## config.mk

```make
export PLATFORM = ihp-sg13g2
export DESIGN_NAME = tpmem_pingpong
export DESIGN_NICKNAME = d
export VERILOG_FILES = /design/src/rtl/tpmem_pingpong.sv
export SDC_FILE = /design/constraint.sdc
export NUM_CORES = 2
export LEC_CHECK = 0
export ABC_AREA = 0
export ABC_CLOCK_PERIOD_IN_PS = 1270
export BUFFER_PORTS_ARGS = -buffer_cell sg13g2_buf_2
export CORE_AREA = 24 24 326 629
export CTS_CLUSTER_DIAMETER = 100
export DETAILED_ROUTE_END_ITERATION = 8
export DIE_AREA = 0 0 350 653
export GPL_TIMING_DRIVEN = 0
export PLACE_DENSITY_LB_ADDON = 0.05
export SLEW_MARGIN = 40
export SYNTH_ARGS = -nofsm -noshare
export SYNTH_HDL_FRONTEND = slang
export SYNTH_SLANG_ARGS = --single-unit
```

## constraint.sdc

```tcl
create_clock -name i_clk -period 1.27 [get_ports i_clk]
set_input_delay 0.127 -clock i_clk [delete_from_list [all_inputs] [get_ports i_clk]]
set_output_delay 0.127 -clock i_clk [all_outputs]
set_load 0.01 [all_outputs]
```

## src/rtl/tpmem_pingpong.sv

```systemverilog
// Double-buffered N x N transpose memory.
// Rows are written into one bank while the other bank is read out, either
// column by column (transpose mode) or row by row. The mode is captured with
// row 0 of each frame. Output lanes N..OUT_LANES-1 are always zero.
module tpmem_pingpong #(
  parameter int BW        = 12,
  parameter int N         = 6,
  parameter int OUT_LANES = 8
) (
  input  logic                    i_clk,
  input  logic                    i_Reset,
  input  logic [N*BW-1:0]         i_data,
  input  logic                    i_valid,
  input  logic                    i_transpose,
  output logic                    o_ready,
  output logic [OUT_LANES*BW-1:0] o_data,
  output logic                    o_en,
  output logic                    o_sof,
  input  logic                    i_ready
);

  localparam int IW = $clog2(N);

  logic [BW-1:0]           r_mem [2][N][N];
  logic [1:0]              r_full;
  logic [1:0]              r_mode;
  logic                    r_wr_sel;
  logic                    r_rd_sel;
  logic [IW-1:0]           r_wr_row;
  logic [IW-1:0]           r_rd_idx;
  logic [OUT_LANES*BW-1:0] r_data;
  logic                    r_en;
  logic                    r_sof;

  logic                    w_wr;
  logic                    w_rd;
  logic                    w_wr_last;
  logic                    w_rd_last;
  logic [1:0]              w_set;
  logic [1:0]              w_clr;
  logic [OUT_LANES*BW-1:0] w_vec;

  // A bank is writable only while its full flag is clear; a vector loads
  // whenever the output register is empty or being consumed.
  assign o_ready   = !r_full[r_wr_sel];
  assign w_wr      = i_valid && !r_full[r_wr_sel];
  assign w_rd      = r_full[r_rd_sel] && (!r_en || i_ready);
  assign w_wr_last = w_wr && (r_wr_row == IW'(N-1));
  assign w_rd_last = w_rd && (r_rd_idx == IW'(N-1));
  assign w_set     = w_wr_last ? (2'b01 << r_wr_sel) : 2'b00;
  assign w_clr     = w_rd_last ? (2'b01 << r_rd_sel) : 2'b00;

  assign o_data = r_data;
  assign o_en   = r_en;
  assign o_sof  = r_sof;

  // Store an accepted row; storage needs no reset because full flags gate reads.
  always_ff @(posedge i_clk) begin
    if (w_wr) begin
      for (int c = 0; c < N; c++) begin
        r_mem[r_wr_sel][r_wr_row][c] <= i_data[(N-c)*BW-1 -: BW];
      end
    end
  end

  // Write pointer, row counter and per-bank mode capture on row 0.
  always_ff @(posedge i_clk) begin
    if (!i_Reset) begin
      r_wr_sel <= 1'b0;
      r_wr_row <= '0;
      r_mode   <= 2'b00;
    end else if (w_wr) begin
      if (r_wr_row == '0) begin
        r_mode[r_wr_sel] <= i_transpose;
      end
      if (r_wr_row == IW'(N-1)) begin
        r_wr_row <= '0;
        r_wr_sel <= ~r_wr_sel;
      end else begin
        r_wr_row <= r_wr_row + IW'(1);
      end
    end
  end

  // Full flags: set by the last written row, cleared by the last read vector.
  // Set and clear never target the same bank on the same edge.
  always_ff @(posedge i_clk) begin
    if (!i_Reset) begin
      r_full <= 2'b00;
    end else begin
      r_full <= (r_full | w_set) & ~w_clr;
    end
  end

  // Select column or row rstate of the read bank; unused lanes stay zero.
  always_comb begin
    w_vec = '0;
    for (int r = 0; r < N; r++) begin
      if (r_mode[r_rd_sel]) begin
        w_vec[(OUT_LANES-r)*BW-1 -: BW] = r_mem[r_rd_sel][r][r_rd_idx];
      end else begin
        w_vec[(OUT_LANES-r)*BW-1 -: BW] = r_mem[r_rd_sel][r_rd_idx][r];
      end
    end
  end

  // Output register with hold-on-stall and read pointer advance.
  always_ff @(posedge i_clk) begin
    if (!i_Reset) begin
      r_data   <= '0;
      r_en     <= 1'b0;
      r_sof    <= 1'b0;
      r_rd_sel <= 1'b0;
      r_rd_idx <= '0;
    end else if (w_rd) begin
      r_data <= w_vec;
      r_en   <= 1'b1;
      r_sof  <= (r_rd_idx == '0);
      if (r_rd_idx == IW'(N-1)) begin
        r_rd_idx <= '0;
        r_rd_sel <= ~r_rd_sel;
      end else begin
        r_rd_idx <= r_rd_idx + IW'(1);
      end
    end else if (i_ready) begin
      r_en  <= 1'b0;
      r_sof <= 1'b0;
    end
  end

endmodule

```

Yosys cells after proc, flatten, opt, wreduce, memory -nomap -nowiden
Memories as Yosys holds them, arrays and structs flattened. A register that Yosys moved wholly into a read port is not among the register bits.
Index checks and enable logic that the tools add are counted.
{ "word_totals": {"mem_bits_ro": 0, "out_inout_bits": 99, "ff_bits": 86, "latch_bits": 0, "ramBits": 864, "elab_cells": 4428, "n_memories": 1, "input_bits": 77} }
{ "mem_list": {"columns": ["memory", "words", "width", "rd", "rd_clocked_by_memory_dff", "write_ports", "line_no", "text"], "rows": [
  ["r_mem", 2, 432, 1, 1, 1, "24", "logic [BW-1:0] r_mem [2][N][N];"]
]} }
{ "op_classes": {"addsub": 2, "n_eq_ne": 2, "shifts": 2, "reduce_logical": 15, "n_mux": 2224, "n_lt_le_gt_ge": 6, "n_bitwise": 2167, "n_mul": 0, "n_div": 0} }
{ "op_table": {"columns": ["op", "count"], "rows": [
  ["$mux 432", 6],
  ["$mux 1", 2173],
  ["$or 1x1->1", 2160],
  ["$demux 72 s3", 6],
  ["$mux 12", 19],
  ["$bmux 12 s3", 6],
  ["$bmux 72 s3", 1],
  ["$mux 72", 3],
  ["$mux 60", 1],
  ["$mux 48", 1],
  ["$mux 36", 1],
  ["$mux 24", 1],
  ["$ge 4x4->1 const B", 2],
  ["$not 3->4", 2],
  ["$add 3x1->3 const B", 2],
  ["$eq 3x3->1 const B", 2],
  ["$logic_and 1x1->1", 6],
  ["$logic_not 3->1", 2],
  ["$mux 3", 2],
  ["$reduce_and 2->1", 3],
  ["$lt 1x2->1 const B", 2],
  ["$lt 4x1->1 const B", 1],
  ["$mux 2", 2],
  ["$shl 1x1->2 const A", 2],
  ["other kinds (10)", 12]
]} }

Longest topological paths before layout
{ "logic_depth": {"word_depth": 11, "ltp_mapped": 10, "mapped_depth_nobuf": 6} }

Worst setup path after synthesis
OpenSTA, ideal clock, no wires.
{ "synth_path": {"path_kind": "register to register", "from": "reg r_wr_sel", "to": "mem r_mem[0][100] (netlist name)", "arrival_ns": 1.283, "required_time_ns": 1.148, "path_buffers": 5, "path_slack_ns": -0.135, "stages_incl_launch_ff": 11, "period_less_slack_ns": 1.405, "path_cell_list": "dfrbpq_1 buf_8 mux2_2 or2_1 buf_2 nor2_2 and4_1 buf_1 buf_8 buf_8 mux2_1"} }
{ "synth_via": {"elab_chain_cells": 11, "elab_cells_between_ends": 21, "classes_between": "mux (14); bitwise (5); reduce/logical (2)"} }
{ "synth_rtl": {"columns": ["item", "line_no", "text"], "rows": [
  ["from (decl)", "27", "logic r_wr_sel;"],
  ["from (signal assigned)", "78", "r_wr_sel <= ~r_wr_sel;"],
  ["$mux 1 (implied by the code) (2 in a row)", "46", "assign w_wr = i_valid && !r_full[r_wr_sel];"],
  ["$logic_not 1->1", "46", null],
  ["$logic_and 1x1->1", "46", null],
  ["$mux 1", "59", "if (w_wr) begin"],
  ["$mux 432 (implied by the code)", "61", "r_mem[r_wr_sel][r_wr_row][c] <= i_data[(N-c)*BW-1 -: BW];"],
  ["$mux 1 (no source line) / $or 1x1->1 (equally long branches) (5 in a row)", null, null],
  ["to (decl)", "24", null]
]} }
Several ways; a longest one is shown, not always the timed one. The select of a mux whose other input is x is not followed.

Worst setup path after layout
{ "layout_path": {"from": "reg r_rd_idx[1]", "to": "reg r_data[53] (netlist: o_data[53])"} }
{ "layout_via": {"elab_chain_cells": 5, "elab_cells_between_ends": 8, "classes_between": "mux (7); bitwise (1)"} }
{ "layout_rtl": {"columns": ["item", "line_no", "text"], "rows": [
  ["from (decl)", "30", "logic [IW-1:0] r_rd_idx;"],
  ["from (signal assigned)", "123", "r_rd_idx <= r_rd_idx + IW'(1);"],
  ["$not 3->4 (implied by the code) (*)", "100, 102", null],
  ["$bmux 72 s3 / $bmux 12 s3 (equally long branches)", null, null],
  ["$mux 72 (implied by the code) / $mux 12 (equally long branches)", "102, 100", null],
  ["$mux 72 / $mux 12 (equally long branches)", null, null],
  ["$mux 12 (*)", "99", "if (r_mode[r_rd_sel]) begin"],
  ["to (signal assigned)", "116", "r_data <= w_vec;"],
  ["to (decl)", "31", "logic [OUT_LANES*BW-1:0] r_data;"]
]} }
Every way passes the cells marked *; elsewhere a longest branch is shown, timed or not. The select of a mux whose other input is x is not followed.
A chain may end at the register's enable or synchronous reset.

==> impl_metrics.ini <==
[status]
status = finished, violations left
violations = max-fanout violations, negative setup slack

[layout]
mostFrequentLayoutCells = 1033 x mux2_1, 951 x tiehi, 946 x dfrbpq_1
seq_area_sq_um = 46600
drive_gt1_frac = 0.201
antennaDiodeCount = 0
multi_input_area_sq_um = 38700
final_cells = 5688
fin_area_sq_um = 128000
nFillCells = 7285
final_common_cell = mux2_1
area.growth.synth_to_final_pct = 41.6
layout.nets = 5757

[placement]
portBuffers = 79
routabilityCongestion = 0.573
placed_cell_area_sq_um = 102000
pre_cts_ws_ns = -2.79
dp_cells = 5056
hpwl_microns = 307000

[timing]
setup_viol = 944
period_needed_ns = 1.98
relSlewSlack = 0.786
fin_crit_sh = 1.56
rsz0062_at_grt = yes
fmax_mhz = 504
finalMaxSlewViolations = 0
final_hold_viol_count = 0
tightest_slew_ns = 0.536
worst_slack_ns = -0.714
drv_fanout = 1
clock_skew_ns = 0.0247

[setup_path]
required_ns = 1.56
crit_arrival_ns = 2.28
cp_max_fo = 8
slowest_stage = nand4_1
reg2reg_to = o_data[53]$_SDFFE_PN0P_
timing.rr.start = r_rd_idx[1]$_SDFFE_PN0P_
worst_setup_path_start_kind = flop
critical_path_class = reg -> reg
timing.critical_path.mode_cell = buf_8
crit_chain = buf_2 > buf_4 > nor2_2 > buf_1 > buf_4 > buf_8 > buf_8 > buf_8 > nand4_1 > nand3_1 > nand2_1
rrSetupSlack_ns = -0.71
slowest_delay_ns = 0.35
worst_setup_path_end_kind = flop
reg2regPathDepth = 11

[hold_path]
holdCritPathClass = in -> reg
hold_path_startpoint = i_data[6]
hold_depth = 2
hold_end = r_mem[0][294]$_DFFE_PP_

[grt]
first_global_vias = 38800
grt_max_degree = 17
grt_usage = 0.211
antenna_found_initial = 8
grt-ovfl-total = 0
grt_pass1_wl_microns = 472000

[route]
antenna_left = 0
wl_per_cell_microns = 66.8
first_pass_iters = 7
vias = 42500
drt_wl_total_microns = 380000
via_per_inst = 7.47
first_iter_violations = 5893
drc = 0

[floorplanning]
dieArea_sq_um = 229000
rows = 159
tap_cells = 0
io_pins = 176
start_util = 0.496
coreArea_sq_um = 181000
die_h_microns = 653
die_x_microns = 350

[pwr]
ir_drop_uv = 19300
leakage_nw = 4750
power_density_nw_per_um2 = 697

[synth]
synthFlopType = dfrbpq_1
synth_top_area_cell = dfrbpq_1
yosys_warnings = 1
yosysSeqAreaShare = 0.517
synth_area_leaders = dfrbpq_1 52%, mux2_1 21%, mux4_1 12%
synth_cell_type_count = 36
syn_inst = 3668
synth.avg_cell_area_sq_um = 24.6
synth_area_sq_um = 90100
synth_top_area_frac = 0.517
yosys_register_bits = 951

[clocking]
cts_max_level = 5
ctsRootBufferMaster = buf_16
cts.sinks = 951
clkTransAtPathRegs_ns = 0.03
cts_tree = done
cts_inserted_buffers = 168
clk_latency_ns = 0.44
cts_buffer_depth = 4

[job]
drv_cap = 0
power by group:
part           internal [mW]  switching, mW  total [mW]
clock network           20.3           10.4        30.7
registers               45.1           2.36        47.4
logic                   5.69           5.15        10.8
registers in the layout, indices dropped and copies added (netlist names), named ones only:
| name | flops |
|---|---|
| r_wr_sel | 1 |
| r_mode | 2 |
| r_wr_row | 3 |
| r_rd_idx | 3 |
| o_en | 1 |
| r_full | 2 |
| r_mem | 864 |
| o_sof | 1 |
| r_rd_sel | 1 |
| o_data | 72 |
synthesized netlist by cell type (all sizes together) (2+ instances only):
| library cell | instances |
|---|---|
| a22oi | 49 |
| dfrbpq | 951 |
| nand4 | 24 |
| nand3b | 2 |
| and2 | 40 |
| a221oi | 23 |
| nand3 | 28 |
| nor2 | 109 |
| a21oi | 117 |
| nand2 | 91 |
| mux4 | 283 |
| mux2 | 1061 |
| nand2b | 59 |
| nor3 | 15 |
| xnor2 | 3 |
| buf | 477 |
| and3 | 3 |
| nor2b | 19 |
| a21o | 40 |
| o21ai | 174 |
| or2 | 28 |
| nor4 | 30 |
| inv | 38 |
per-layer routing:
| metal | global-route usage | wire, microns | vias to the layer above |
|---|---|---|---|
| Metal5 | 0.00186 | 2370 | - |
| Metal4 | 0.143 | 85000 | 280 |
| Metal3 | 0.263 | 132000 | 3683 |
| Metal2 | 0.470 | 160000 | 20900 |
| Metal1 | - | - | 17600 |
per-stage QoR:
step	power (mW)	utilization	TNS (ns)	hold slack (ns)
2_1_floorplan	52.5	-	-30.67	0.233
3_3_place_gp	56.4	0.547	-283.66	0.272
3_5_place_dp	56.9	0.560	-752.72	0.279
4_1_cts	87.8	0.678	-362.29	-0.0149
5_1_grt	90.2	0.703	-361.25	0.000225
6_report	88.9	0.703	-251.05	0.108
final cells by class:
type	instances	share of cell area
clock buffer	177	0.0630
tie	975	0.0555
timing repair buffer	892	0.140
inverter	38	0.00178
clock inverter	1	0.0000427
sequential	951	0.365
buffer	454	0.0712
multi-input combinational	2200	0.303
critical path: cells and delay by family (launching register included):
family        cells  cell delay, ns
buf+inv           7            0.84
simple gates      4            0.76
flops             1            0.23
cell families (layout without fill, tap and decap cells):
| family | count (synthesis) | after routing | share of synthesized area |
|---|---|---|---|
| multiplexers | 1344 | 1344 | 0.333 |
| AO/OA/AOI/OAI | 403 | 403 | 0.0446 |
| XOR/XNOR | 3 | 3 | 0.000484 |
| flip-flops | 951 | 951 | 0.517 |
| AND/OR/NAND/NOR | 450 | 450 | 0.0432 |
| buffers and inverters | 515 | 1562 | 0.0609 |
| other | 2 | 975 | 0.000161 |
how the worst max path moves through the flow:
| stage | from | end | slack (ns) | depth (start not counted) |
|---|---|---|---|---|
| 2_1_floorplan | r_wr_sel$_SDFFE_PN0P_ | r_mem[0][100]$_DFFE_PP_ | -0.10 | 10 |
| 3_3_place_gp | flop | o_data[57]$_SDFFE_PN0P_ | -1.02 | 9 |
| 3_5_place_dp | flop | o_data[72]$_SDFFE_PN0P_ | -2.79 | 13 |
| 4_1_cts | flop | o_data[52]$_SDFFE_PN0P_ | -0.69 | 10 |
| 5_1_grt | flop | o_data[80]$_SDFFE_PN0P_ | -0.76 | 11 |
| 6_report | r_rd_idx[1]$_SDFFE_PN0P_ | o_data[53]$_SDFFE_PN0P_ | -0.71 | 11 |
repair_timing:
action                     4_1_cts  5_1_grt
cloned                           0        0
pin swaps                      148      123
setup buffers                  235      182
hold buffers                    73        0
hold endpoints to repair       212        0
resized for setup             1179      355
setup endpoints to repair      947      950
No activity file was read; power rests on OpenSTA's default activity.
